`config.mk`:
```
export PLATFORM = ihp-sg13g2
export DESIGN_NAME = router_fsm_ctrl_flat
export DESIGN_NICKNAME = d
export VERILOG_FILES = /design/src/rtl/router_fsm_ctrl_if.sv /design/src/rtl/router_fsm_ctrl.sv /design/src/flat_wrapper.sv
export SDC_FILE = /design/constraint.sdc
export NUM_CORES = 1
export LEC_CHECK = 0
export BUFFER_PORTS_ARGS = -buffer_cell sg13g2_buf_1
export CORE_AREA = 20 20 83 86
export CTS_CLUSTER_DIAMETER = 100
export DETAILED_ROUTE_END_ITERATION = 10
export DIE_AREA = 0 0 103 106
export GPL_TIMING_DRIVEN = 0
export PLACE_DENSITY = 0.49
export SLEW_MARGIN = 20
export SYNTH_ARGS = -nofsm -noshare
export SYNTH_HDL_FRONTEND = slang
export SYNTH_SLANG_ARGS = --single-unit
```
`constraint.sdc`:
```
create_clock -name clock -period 1.1 [get_ports clock]
set_input_delay 0.165 -clock clock [delete_from_list [all_inputs] [get_ports clock]]
set_output_delay 0.165 -clock clock [all_outputs]
set_load 0.005 [all_outputs]
```
`src/rtl/router_fsm_ctrl_if.sv`:
```
// Handshake bundle between the 1x3 router controller and its register block / FIFOs.
interface router_fsm_ctrl_if;
  logic       pkt_valid;
  logic [1:0] data_in;
  logic       fifo_full;
  logic [2:0] fifo_empty;
  logic [2:0] soft_reset;
  logic       parity_done;
  logic       low_pkt_valid;
  logic       write_enb_reg;
  logic       detect_add;
  logic       lfd_state;
  logic       ld_state;
  logic       laf_state;
  logic       full_state;
  logic       rst_int_reg;
  logic       busy;
  logic [1:0] sel_addr;
  logic       wait_timeout;

  modport master (
    output pkt_valid, data_in, fifo_full, fifo_empty, soft_reset, parity_done, low_pkt_valid,
    input  write_enb_reg, detect_add, lfd_state, ld_state, laf_state, full_state,
           rst_int_reg, busy, sel_addr, wait_timeout
  );

  modport slave (
    input  pkt_valid, data_in, fifo_full, fifo_empty, soft_reset, parity_done, low_pkt_valid,
    output write_enb_reg, detect_add, lfd_state, ld_state, laf_state, full_state,
           rst_int_reg, busy, sel_addr, wait_timeout
  );
endinterface

```
`src/rtl/router_fsm_ctrl.sv`:
```
// Moore sequencer for the 1x3 router register datapath: header decode, payload, parity,
// FIFO-full stall and an optional bounded wait for the destination FIFO to drain.
//
// state              | meaning
// DECODE_ADDRESS     | idle, waiting for a header byte
// LOAD_FIRST_DATA    | header byte written to the selected FIFO
// LOAD_DATA          | payload bytes streaming
// LOAD_PARITY        | parity byte written
// FIFO_FULL_STATE    | stalled, selected FIFO full
// LOAD_AFTER_FULL    | flush the byte held during the stall
// WAIT_TILL_EMPTY    | destination FIFO still holds an old packet
// CHECK_PARITY_ERROR | compare parity, clear internal registers
module router_fsm_ctrl #(
  parameter int WAIT_LIMIT = 0,
  parameter int CNT_W      = 8
) (
  input  logic             clock,
  input  logic             reset,
  router_fsm_ctrl_if.slave bus
);

  typedef enum logic [2:0] {
    DECODE_ADDRESS     = 3'd0,
    LOAD_FIRST_DATA    = 3'd1,
    LOAD_DATA          = 3'd2,
    LOAD_PARITY        = 3'd3,
    FIFO_FULL_STATE    = 3'd4,
    LOAD_AFTER_FULL    = 3'd5,
    WAIT_TILL_EMPTY    = 3'd6,
    CHECK_PARITY_ERROR = 3'd7
  } state_e;

  localparam logic [CNT_W-1:0] LIMIT_M1 = (WAIT_LIMIT == 0) ? '0 : CNT_W'(WAIT_LIMIT - 1);

  state_e           state, state_nxt;
  logic [CNT_W-1:0] wait_cnt, wait_cnt_nxt;
  logic [1:0]       sel_addr;
  logic             timeout, timeout_nxt;
  logic [3:0]       empty_ext, srst_ext;
  logic             addr_ok, hdr_take, empty_hdr, empty_sel, srst_sel;

  // Pad to four entries so address 3 indexes a defined 0 rather than falling off the vector.
  assign empty_ext = {1'b0, bus.fifo_empty};
  assign srst_ext  = {1'b0, bus.soft_reset};
  assign addr_ok   = (bus.data_in != 2'd3);
  assign hdr_take  = (state == DECODE_ADDRESS) && bus.pkt_valid && addr_ok;
  assign empty_hdr = empty_ext[bus.data_in];
  assign empty_sel = empty_ext[sel_addr];
  assign srst_sel  = srst_ext[sel_addr];

  always_ff @(posedge clock) begin
    if (reset) begin
      state    <= DECODE_ADDRESS;
      wait_cnt <= '0;
      sel_addr <= 2'd0;
      timeout  <= 1'b0;
    end else begin
      state    <= state_nxt;
      wait_cnt <= wait_cnt_nxt;
      timeout  <= timeout_nxt;
      if (hdr_take) sel_addr <= bus.data_in;
    end
  end

  always_comb begin
    state_nxt    = state;
    timeout_nxt  = 1'b0;
    wait_cnt_nxt = '0;
    if (state != DECODE_ADDRESS && srst_sel) begin
      state_nxt = DECODE_ADDRESS;
    end else begin
      case (state)
        DECODE_ADDRESS:
          if (hdr_take) state_nxt = empty_hdr ? LOAD_FIRST_DATA : WAIT_TILL_EMPTY;
        LOAD_FIRST_DATA:
          state_nxt = LOAD_DATA;
        LOAD_DATA:
          if (bus.fifo_full)       state_nxt = FIFO_FULL_STATE;
          else if (!bus.pkt_valid) state_nxt = LOAD_PARITY;
        FIFO_FULL_STATE:
          if (!bus.fifo_full) state_nxt = LOAD_AFTER_FULL;
        LOAD_AFTER_FULL:
          if (bus.parity_done)        state_nxt = DECODE_ADDRESS;
          else if (bus.low_pkt_valid) state_nxt = LOAD_PARITY;
          else                        state_nxt = LOAD_DATA;
        LOAD_PARITY:
          state_nxt = CHECK_PARITY_ERROR;
        CHECK_PARITY_ERROR:
          state_nxt = bus.fifo_full ? FIFO_FULL_STATE : DECODE_ADDRESS;
        WAIT_TILL_EMPTY:
          if (empty_sel) begin
            state_nxt = LOAD_FIRST_DATA;
          end else if (WAIT_LIMIT != 0 && wait_cnt == LIMIT_M1) begin
            state_nxt   = DECODE_ADDRESS;
            timeout_nxt = 1'b1;
          end
        default:
          state_nxt = DECODE_ADDRESS;
      endcase
    end
    // Counter only runs while staying in WAIT_TILL_EMPTY; saturates instead of wrapping.
    if (state == WAIT_TILL_EMPTY && state_nxt == WAIT_TILL_EMPTY)
      wait_cnt_nxt = (wait_cnt == '1) ? wait_cnt : wait_cnt + CNT_W'(1);
  end

  always_comb begin
    bus.detect_add    = (state == DECODE_ADDRESS);
    bus.lfd_state     = (state == LOAD_FIRST_DATA);
    bus.ld_state      = (state == LOAD_DATA);
    bus.laf_state     = (state == LOAD_AFTER_FULL);
    bus.full_state    = (state == FIFO_FULL_STATE);
    bus.rst_int_reg   = (state == CHECK_PARITY_ERROR);
    bus.write_enb_reg = (state == LOAD_DATA) || (state == LOAD_PARITY) ||
                        (state == LOAD_AFTER_FULL);
    bus.busy          = !((state == DECODE_ADDRESS) || (state == LOAD_DATA));
  end

  assign bus.sel_addr     = sel_addr;
  assign bus.wait_timeout = timeout;

endmodule

```
`src/flat_wrapper.sv`:
```
// flat-port wrapper written by rule: the top's interface ports become plain ports
module router_fsm_ctrl_flat 
#(
  parameter int WAIT_LIMIT = 0,
  parameter int CNT_W      = 8
)
  (clock, reset, bus_pkt_valid, bus_data_in, bus_fifo_full, bus_fifo_empty, bus_soft_reset, bus_parity_done, bus_low_pkt_valid, bus_write_enb_reg, bus_detect_add, bus_lfd_state, bus_ld_state, bus_laf_state, bus_full_state, bus_rst_int_reg, bus_busy, bus_sel_addr, bus_wait_timeout);
  router_fsm_ctrl_if bus_i ();
  input  logic clock;
  input  logic reset;
  input wire logic [$bits(bus_i.pkt_valid)-1:0] bus_pkt_valid;
  input wire logic [$bits(bus_i.data_in)-1:0] bus_data_in;
  input wire logic [$bits(bus_i.fifo_full)-1:0] bus_fifo_full;
  input wire logic [$bits(bus_i.fifo_empty)-1:0] bus_fifo_empty;
  input wire logic [$bits(bus_i.soft_reset)-1:0] bus_soft_reset;
  input wire logic [$bits(bus_i.parity_done)-1:0] bus_parity_done;
  input wire logic [$bits(bus_i.low_pkt_valid)-1:0] bus_low_pkt_valid;
  output wire logic [$bits(bus_i.write_enb_reg)-1:0] bus_write_enb_reg;
  output wire logic [$bits(bus_i.detect_add)-1:0] bus_detect_add;
  output wire logic [$bits(bus_i.lfd_state)-1:0] bus_lfd_state;
  output wire logic [$bits(bus_i.ld_state)-1:0] bus_ld_state;
  output wire logic [$bits(bus_i.laf_state)-1:0] bus_laf_state;
  output wire logic [$bits(bus_i.full_state)-1:0] bus_full_state;
  output wire logic [$bits(bus_i.rst_int_reg)-1:0] bus_rst_int_reg;
  output wire logic [$bits(bus_i.busy)-1:0] bus_busy;
  output wire logic [$bits(bus_i.sel_addr)-1:0] bus_sel_addr;
  output wire logic [$bits(bus_i.wait_timeout)-1:0] bus_wait_timeout;
  assign bus_i.pkt_valid = bus_pkt_valid;
  assign bus_i.data_in = bus_data_in;
  assign bus_i.fifo_full = bus_fifo_full;
  assign bus_i.fifo_empty = bus_fifo_empty;
  assign bus_i.soft_reset = bus_soft_reset;
  assign bus_i.parity_done = bus_parity_done;
  assign bus_i.low_pkt_valid = bus_low_pkt_valid;
  assign bus_write_enb_reg = bus_i.write_enb_reg;
  assign bus_detect_add = bus_i.detect_add;
  assign bus_lfd_state = bus_i.lfd_state;
  assign bus_ld_state = bus_i.ld_state;
  assign bus_laf_state = bus_i.laf_state;
  assign bus_full_state = bus_i.full_state;
  assign bus_rst_int_reg = bus_i.rst_int_reg;
  assign bus_busy = bus_i.busy;
  assign bus_sel_addr = bus_i.sel_addr;
  assign bus_wait_timeout = bus_i.wait_timeout;
  router_fsm_ctrl #(.WAIT_LIMIT(WAIT_LIMIT), .CNT_W(CNT_W)) u_core (.clock(clock), .reset(reset), .bus(bus_i));
endmodule
```
==> run metrics, run 1 <==
Worst Clk Skew=approximately 0.0037 ns; 1st-pass router iterations=4; share of cells above drive strength 1=0.1776; routed length on Metal4=roughly 7 um; Sequential Power Share=0.339; HPWL after DPL=about 1800 um; Area growth syn-to-layout=34.93%; CP endpoint kind=register; Clk Latency, worst-skew pair=0.14 ns; Max clock buf depth=2; max-fanout violation count=0; Top Ports=25; Synth Warn #=1; Max-Cap Viols=0; synthesized cell area=roughly 910 sq um; fill cell count=264; wire length per cell=roughly 20 um; GRT overflow=0; die footprint=about 0.011 sq mm; worst min path class=primary input to register; count of input and output buffers=23; R2R cell count=6; min Tclk post-route=approximately 1.1 ns; DRT Metal2 WL=~1100 um; RR Startpoint=u_core.bus.sel_addr[0]; Pwr Total=1.079 mW; combinational power share=0.565; GP Congestion=between 0.5 and 0.6; Power per Cell Area=about 880 mW/mm^2; Tapcell Cnt=0; Vias/cell=between 4 and 5; H-tree depth=1; sw power=about 0.37 mW; internal power=a little over 0.7 mW; run status=complete, no violations; Crit Path Max Fanout=6; Crit path depth=6; CTS tree=built; Worst path slowest cell=dfrbpq_2; Remaining DRCs=0; Max Slew Vio Count=0; fmax=938.4 MHz; peak supply drop=between 4 and 5 mV; GR Util All Layers=0.02880; R2R setup slack=0.03 ns; cell family with most CP delay=multiplexers; CP max stage delay=roughly 0.22 ns; clk slew on worst S/H paths=0.04 ns; CP Class=register to register; global-route wire length before repair=3340 um; Final setup violation count=0; crit path DAT=roughly 1.1 ns; hold depth=2; vias=about 530; most frequent cell on the critical path=mux2_1; storage element area=about 250 sq um; Mapped Avg Cell Area=between 10 and 15 sq um; largest net degree at the start of global routing=9; Worst Tran Pin Value=0.1342 ns; TritonCTS Buffers=3; antenna violations before repair=0; fin nets=122; sequential share of the synthesized area=0.2695; routed length on Metal3=1092 um; Die Y=roughly 110 um; Setup TNS=0 ns; post-synth top area share=0.2695; Unique masters post-synth=25; WP buf/inv=1; Synth area leaders=dfrbpq_1 (27%), nor2_1 (9.6%), mux2_1 (8.0%), nand2b_1 (6.0%), buf_8 (5.2%); vias in the first global route=591; Sw Ratio=0.3444; Routed Antenna Nets=0; DRT Wirelength=2151 um; Hold Vio Cnt, Final=0; area of the core=0.003774 sq mm; chip width=~100 um; CTS root buffer=buf_2; Endpoint, Worst Hold=u_core.bus.sel_addr[0]; #FFs+latches synth=5; Tcrit/Tclk final=0.9688; diode count=0; cts hold-fix bufs=0; Iter 0 DRT Violations=12; FP Rows=16; power share of the clock group=0.097; Required @ worst endpoint=between 1 and 1.5 ns; initial core utilization=0.2409; RR Endpoint=u_core.state[2]; Leak=around 160 nW; Synth area leader=dfrbpq_1; worst path cell trace=mux2_1 -> a221oi_1 -> buf_2 -> nor4_2 -> mux2_1 -> nor2b_1; Hold Crit Start=reset; Rel. slew slack=0.9465; # clock sinks=5; crit start category=register; multi-input logic area=slightly below 600 sq um; Post-Syn Instances=71
==> per-stage QoR <==
| stage | utilization | setup slack, ns | std cells | instance area, sq um | hold slack [ns] |
|---|---|---|---|---|---|
| CTS | 0.3106 | -0.02479 | 105 | 1172 | 0.1737 |
| global route | 0.3250 | -0.01487 | 107 | 1227 | 0.1775 |
| finish | 0.3250 | 0.03430 | 107 | 1227 | 0.1732 |
| floorplan | - | 0.1058 | 75 | 938.0 | 0.2237 |
| detailed placement | 0.2986 | -0.08752 | 101 | 1127 | 0.3294 |
| global placement | 0.2928 | -0.003663 | 98 | 1105 | 0.3293 |
==> how the worst max path moves through the flow <==
stage / startpoint / endpoint / slack, ns
2_1_floorplan: u_core.bus.sel_addr[0] / u_core.state[2] / 0.11
3_3_place_gp: u_core.bus.sel_addr[0] / u_core.state[2] / -0.004
3_5_place_dp: u_core.state[2] / u_core.state[2] / -0.09
4_1_cts: u_core.bus.sel_addr[0] / u_core.state[2] / -0.02
5_1_grt: u_core.state[0] / u_core.state[0] / -0.01
6_report: u_core.bus.sel_addr[0] / u_core.state[2] / 0.03
==> timing repair <==
item	4_1_cts	5_1_grt
endpoints found under the setup margin	2	5
gates resized for setup	4	9
pin swaps	0	3
cloned	0	0
setup buffers	0	2
==> power by group through the flow <==
stage                     combinational (mW)  sequential (mW)  clock, mW
final                                  0.609            0.366      0.104
after global routing                   0.684            0.370      0.117
after CTS                              0.572            0.358      0.107
after detailed placement               0.556            0.361          0
after global placement                 0.540            0.359          0
after floorplan                        0.401            0.351          0
==> synth_stat cells <==
library cell and instances:
buf_2 1, nor4_2 1, or3_1 1, tielo 1, a221oi_1 3, and3_1 1
tiehi 1, o21ai_1 4, nor3_1 3, mux2_1 4, inv_1 6, nand3b_1 1
dfrbpq_1 5, nor2_1 12, nor4_1 2, buf_1 1, nand2_1 2, and4_1 1
nand2b_1 6, nor2b_1 4, a21oi_1 5, nand3_1 1, buf_8 2, and2_1 2
a21o_1 1
==> cells by family (layout without fill, tap and decap cells) <==
logic type	after synthesis	after routing	share of synthesized area
AND/OR/NAND/NOR	37	37	0.3772
AO/OA/AOI/OAI	13	13	0.1517
buffers and inverters	10	42	0.1058
flip-flops	5	5	0.2695
multiplexers	4	4	0.07984
other	2	6	0.01597
==> flip-flops by register name, summed over array words and instances (netlist names) <==
signal	count
u_core.bus.sel_addr	2
u_core.state	3
==> placed cells by master (no fill, tap or decap), drive strengths merged <==
| master | n |
|---|---|
| nor4 | 3 |
| tielo | 1 |
| a21oi | 5 |
| tiehi | 5 |
| and2 | 2 |
| nor2 | 12 |
| dfrbpq | 5 |
| and4 | 1 |
| a21o | 1 |
| nand2b | 6 |
| nand3b | 1 |
| nor3 | 3 |
| a221oi | 3 |
| nand2 | 2 |
| or3 | 1 |
| o21ai | 4 |
| buf | 35 |
| and3 | 1 |
| nor2b | 4 |
| mux2 | 4 |
| inv | 7 |
| nand3 | 1 |
==> worst register-to-register path, stage by stage (launching register included) <==
cell and delay [ns]:
dfrbpq_2 0.22, mux2_1 0.14, a221oi_1 0.07, buf_2 0.10, nor4_2 0.16, mux2_1 0.19, nor2b_1 0.07
==> layer usage <==
layer | vias to the layer above | part of all wire | GRT usage
Metal1 | 312 | - | -
Metal2 | 219 | 0.49 | 0.06069
Metal3 | 2 | 0.51 | 0.05497
Metal4 | 0 | 0.0033 | 0
Metal5 | - | 0 | 0
==> cell type report <==
type                       instances  share of cell area
inverter                           6             0.02663
sequential                         5              0.2056
clock buffer                       3             0.02219
tie                                6             0.03550
buffer                             4             0.05178
multi-input combinational         54              0.4734
clock inverter                     1            0.004438
timing repair buffer              28              0.1805
Note: power is estimated with default switching activity, not from simulation.
==> run 2, diff against run 1 <==
- CELL_PAD_IN_SITES_DETAIL_PLACEMENT: unset -> 1
- CELL_PAD_IN_SITES_GLOBAL_PLACEMENT: unset -> 1
- PLACE_DENSITY: 0.49 -> 0.62
==> run 2 against run 1 <==
Cell area up 0.89%. Utilization rose by 0.29 points. Clock power down 4%. Register-to-register slack better by 0.02 ns. Wire length is 14% higher. Critical path type unchanged. Highest routed layer unchanged.
==> run metrics, run 2 (synthesis results as in run 1) <==
run status=complete, no violations; GP Congestion=0.5673 (+7.9%); Tapcell Cnt=0 (unchanged); CP max stage delay=0.21 ns (about the same); CP endpoint kind=register; final setup margin=0.05139 ns (+0.01709 ns); Routed Antenna Nets=0 (unchanged); Tcrit/Tclk final=0.9533 (-0.01553); # clock sinks=5 (unchanged); peak supply drop=5.905 mV (+47%); Sequential Power Share=0.337 (-0.002); chip width=103 um (unchanged); CTS root buffer=buf_2; largest registers=u_core.state: 3 flops, u_core.bus.sel_addr: 2 flops; sw power=0.3819 mW (+2.8%); Power per Cell Area=886.4 mW/mm^2 (+0.79%); Die Y=106 um (unchanged); Vias/cell=5.027 (+0.92%); worst min path class=primary input to register; initial core utilization=0.2409 (unchanged); Remaining DRCs=0 (unchanged); combinational power share=0.572 (+0.007); Area growth syn-to-layout=36.13%; fin nets=125 (+2.5%); Pwr Total=1.097 mW (+1.7%); wire length per cell=22.30 um (+11%); Worst Clk Skew=0.001872 ns (-0.001783 ns); Hold Vio Cnt, Final=0 (unchanged); Rel. slew slack=0.9162 (-0.03029); count of input and output buffers=23 (unchanged); CTS tree=built; power share of the clock group=0.091 (-0.006); GR Util All Layers=0.03343 (+0.004624); Required @ worst endpoint=1.13 ns (about the same); crit path DAT=1.07 ns (-0.03 ns); fmax=953.6 MHz (+1.6%); TritonCTS Buffers=3 (unchanged); largest net degree at the start of global routing=9 (unchanged); Worst Tran Pin Value=0.2101 ns (+0.07594 ns); Max-Cap Viols=0 (unchanged); vias=553 (+3.8%); global-route wire length before repair=3967 um (+19%); commonest non-fill, non-tap cells in the layout=buf_1 (29), nor2_1 (11), inv_1 (7); Top Ports=25 (unchanged); worst path cell trace=buf_8 -> buf_2 -> nand2b_2 -> nor3_2 -> nor4_2 -> mux2_1 -> nor2b_1; clk slew on worst S/H paths=0.04 ns (about the same); number of flip-flops in the largest register=3 (unchanged); Max Slew Vio Count=0 (unchanged); Setup TNS=0 ns (unchanged); HPWL after DPL=2046 um (+11%); Sw Ratio=0.3482 (+0.003813); CP Class=register to register; WP buf/inv=2 (+1); cts hold-fix bufs=0 (unchanged); antenna violations before repair=0 (unchanged); most flop-heavy register=u_core.state; fin cells=110 (+2.8%); placed cell count=101 (unchanged); Worst path slowest cell=dfrbpq_2; most common cell after layout, fill and taps aside=buf_1; Crit Path Max Fanout=8 (+2); Iter 0 DRT Violations=20 (+8); min Tclk post-route=1.049 ns (-0.01709 ns); area of the core=0.003774 sq mm (unchanged); GRT overflow=0 (unchanged); Leak=151.0 nW (-7.9%); DRT Wirelength=2453 um (+14%); H-tree depth=1 (unchanged); vias in the first global route=621 (+5.1%); cell family with most CP delay=simple AND/OR/NAND/NOR gates; share of cells above drive strength 1=0.1727 (-0.004843); Clk Latency, worst-skew pair=0.14 ns (about the same); 1st-pass router iterations=3 (-1); die footprint=0.01092 sq mm (unchanged); diode count=0 (unchanged); internal power=0.7148 mW (+1.1%); crit start category=register; Max clock buf depth=2 (unchanged); placed inst area=0.001127 sq mm (unchanged); pre-CTS WS=-0.09448 ns (-0.006964 ns); Final setup violation count=0 (unchanged); fin area=0.001237 sq mm (+0.89%); RSZ-0062 raised after global routing=true; max-fanout violation count=0 (unchanged); FP Rows=16 (unchanged)
[run 2: cell types whose count changed in the layout (fill, tap and decap cells not counted), sizes merged]
cell,previous run,this run
buf,35,38
[run 2: layout make-up]
type	instances	area [sq um]
tie	6	43.55
inverter	6	32.66
sequential	5	254.0
timing repair buffer	32	259.5
clock buffer	3	27.22
multi-input combinational	54	575.2
clock inverter	1	5.443
fill	304	2537
buffer	3	39.92
[run 2: through the flow]
stage	utilization	hold slack (ns)
2_1_floorplan	-	0.2237
3_3_place_gp	0.2928	0.3249
3_5_place_dp	0.2986	0.3254
4_1_cts	0.3212	0.1715
5_1_grt	0.3279	0.1766
6_report	0.3279	0.1760
[run 2: worst paths after layout]
path                     startpoint                endpoint  slack, ns  depth (start not counted)
max                 u_core.state[2]         u_core.state[2]       0.05                          7
min                           reset  u_core.bus.sel_addr[0]       0.18                          2
max reg2reg         u_core.state[2]         u_core.state[2]       0.05                          7
min reg2reg  u_core.bus.sel_addr[0]  u_core.bus.sel_addr[0]       0.34                          2
[run 2: power by group through the flow]
stage	sequential (mW)	combinational, mW	clock [mW]
global route	0.376	0.715	0.110
finish	0.370	0.628	0.0997
detailed placement	0.360	0.567	0
CTS	0.363	0.617	0.104
global placement	0.359	0.545	0
floorplan	0.351	0.401	0
[run 2: per-layer routing]
metal   track usage  routed length (um)  vias up
Metal1            -                   -      318
Metal2      0.08000                1262      233
Metal3      0.05695                1188        2
Metal4            0                   2        0
Metal5            0                   0        -
[run 2: what timing repair did]
action                     CTS  global route
pin swaps                    3             3
resized for setup            9             7
hold endpoints to repair     0             0
setup buffers                3             3
setup endpoints to repair    3             6
gates cloned                 0             0
==> run 3, diff against run 2 <==
- REMOVE_ABC_BUFFERS: unset -> 1
==> run 3 against run 2 <==
Global-route usage stayed put. Sequential power down 3%. Total power shrank 8.4%. Clock skew rose by 0.0023 ns. Sequential share of layout area rose by 1.3 points. Critical path depth decreased by 1. Cell area decreased by 7.5%. Flip-flop and latch count unchanged. Non-clock buffer count decreased by 6. Critical path type unchanged. Critical endpoint unchanged. Largest cell class unchanged. Largest power group unchanged.
==> run metrics, run 3 (synthesis results as in run 1) <==
HPWL after DPL=2083 um (+1.8%); max-fanout violation count=0 (unchanged); Sw Ratio=0.3557 (+0.007527); Final setup violation count=0 (unchanged); global-route wire length before repair=3974 um (+0.18%); pre-CTS WS=-0.03303 ns (+0.06145 ns); commonest non-fill, non-tap cells in the layout=buf_1 (25), nor2_1 (12), inv_1 (7); CP endpoint kind=register; FP Rows=16 (unchanged); Sequential Power Share=0.357 (+0.020); WHS=0.1769 ns (+0.0009430 ns); initial core utilization=0.2409 (unchanged); combinational power share=0.543 (-0.029); GP Congestion=0.5183 (-8.6%); crit path DAT=1.09 ns (+0.02 ns); Worst Clk Skew=0.004145 ns (+0.002273 ns); run status=complete, no violations; sw power=0.3573 mW (-6.5%); count of input and output buffers=23 (unchanged); # clock sinks=5 (unchanged); CTS root buffer=buf_2; clk slew on worst S/H paths=0.04 ns (about the same); DRT Metal2 WL=1266 um (+0.32%); Max-Cap Viols=0 (unchanged); most common cell after layout, fill and taps aside=buf_1; number of flip-flops in the largest register=3 (unchanged); vias=562 (+1.6%); Leak=155.3 nW (+2.8%); largest registers=u_core.state: 3 flops, u_core.bus.sel_addr: 2 flops; CP Class=register to register; Max clock buf depth=2 (unchanged); Top Ports=25 (unchanged); internal power=0.6469 mW (-9.5%); cts hold-fix bufs=0 (unchanged); placed cell count=99 (-2.0%); Max Slew Vio Count=0 (unchanged); Die Y=106 um (unchanged); routed length on Metal3=1174 um (-1.2%); fin nets=119 (-4.8%); antenna violations before repair=0 (unchanged); Iter 0 DRT Violations=26 (+30%); peak supply drop=3.592 mV (-39%); Crit Path Max Fanout=6 (-2); most flop-heavy register=u_core.state; Tcrit/Tclk final=0.9707 (+0.01743); chip width=103 um (unchanged); GR Util All Layers=0.03343 (unchanged); share of cells above drive strength 1=0.1058 (-0.06696); wire length per cell=23.57 um (+5.7%); H-tree depth=1 (unchanged); Worst Tran Pin Value=0.1701 ns (-0.03998 ns); CTS tree=built; diode count=0 (unchanged); largest net degree at the start of global routing=9 (unchanged); min Tclk post-route=1.068 ns (+0.01918 ns); final setup margin=0.03221 ns (-0.01918 ns); Required @ worst endpoint=1.13 ns (about the same); 1st-pass router iterations=4 (+1); Remaining DRCs=0 (unchanged); crit start category=register; Power per Cell Area=877.2 mW/mm^2 (-1.0%); Clk Latency, worst-skew pair=0.14 ns (about the same); TritonCTS Buffers=3 (unchanged); fmax=936.5 MHz (-1.8%); GRT overflow=0 (unchanged); worst min path class=primary input to register; vias in the first global route=644 (+3.7%); fin cells=104 (-5.5%); Tapcell Cnt=0 (unchanged); power share of the clock group=0.100 (+0.009); RSZ-0062 raised after global routing=true; area of the core=0.003774 sq mm (unchanged); die footprint=0.01092 sq mm (unchanged); Routed Antenna Nets=0 (unchanged); Hold Vio Cnt, Final=0 (unchanged); routed length on Metal4=11 um (+450%); Setup TNS=0 ns (unchanged); Rel. slew slack=0.9321 (+0.01595); Area growth syn-to-layout=25.95%; Vias/cell=5.404 (+7.5%); DRT Wirelength=2451 um (about the same)
[run 3: cell types whose count changed in the layout (fill, tap and decap cells not counted), moves of 2 or more]
cell,before,now
dfrbpq_2,5,3
nand2b_2,2,0
nand2b_1,4,6
dfrbpq_1,0,2
buf_1,29,25
[run 3: power by group through the flow]
stage                     sequential (mW)  clock, mW  combinational (mW)
after floorplan                     0.381          0               0.312
after global placement              0.409          0               0.432
after detailed placement            0.353          0               0.526
after CTS                           0.352      0.104               0.535
after global routing                0.365      0.114               0.627
final                               0.358      0.100               0.546
[run 3: critical path, cell delays in order, from the launching register on]
cell and delay (ns):
dfrbpq_2 0.22, mux2_1 0.15, a221oi_1 0.07, buf_2 0.11
nor4_2 0.15, mux2_1 0.19, nor2b_1 0.07
[run 3: worst paths after layout]
path,from,end,slack (ns),depth (start not counted)
max,u_core.bus.sel_addr[0],u_core.state[2],0.03,6
min,reset,u_core.bus.sel_addr[0],0.18,2
max reg2reg,u_core.bus.sel_addr[0],u_core.state[2],0.03,6
min reg2reg,u_core.bus.sel_addr[1],u_core.bus.sel_addr[1],0.36,2
[run 3: final cells by class]
| class | instances | area, sq um |
|---|---|---|
| Clock buffer | 3 | 27.22 |
| Inverter | 6 | 32.66 |
| Clock inverter | 1 | 5.443 |
| Multi-Input combinational cell | 54 | 553.4 |
| Timing Repair Buffer | 29 | 232.2 |
| Fill cell | 311 | 2629 |
| Sequential cell | 5 | 250.4 |
| Tie cell | 6 | 43.55 |
[run 3: timing repair]
item                                    in CTS  in global routing
resized for setup                            3                  5
hold endpoints to repair                     0                  0
pin swaps                                    2                  3
setup buffers                                0                  1
cloned                                       0                  0
endpoints found under the setup margin       2                  4
[run 3: per-layer routing]
| layer | vias up | track usage | share of wire |
|---|---|---|---|
| Metal2 | 254 | 0.07816 | 0.52 |
| Metal1 | 304 | - | - |
| Metal3 | 4 | 0.05826 | 0.48 |
| Metal4 | 0 | 0 | 0.0045 |
| Metal5 | - | 0 | 0 |
[run 3: stage by stage]
stage	total power, mW	util	area [sq um]
floorplan	0.6930	-	874.5
global placement	0.8411	0.2760	1041
detailed placement	0.8784	0.2856	1078
CTS	0.9909	0.2957	1116
global route	1.105	0.3034	1145
finish	1.004	0.3034	1145
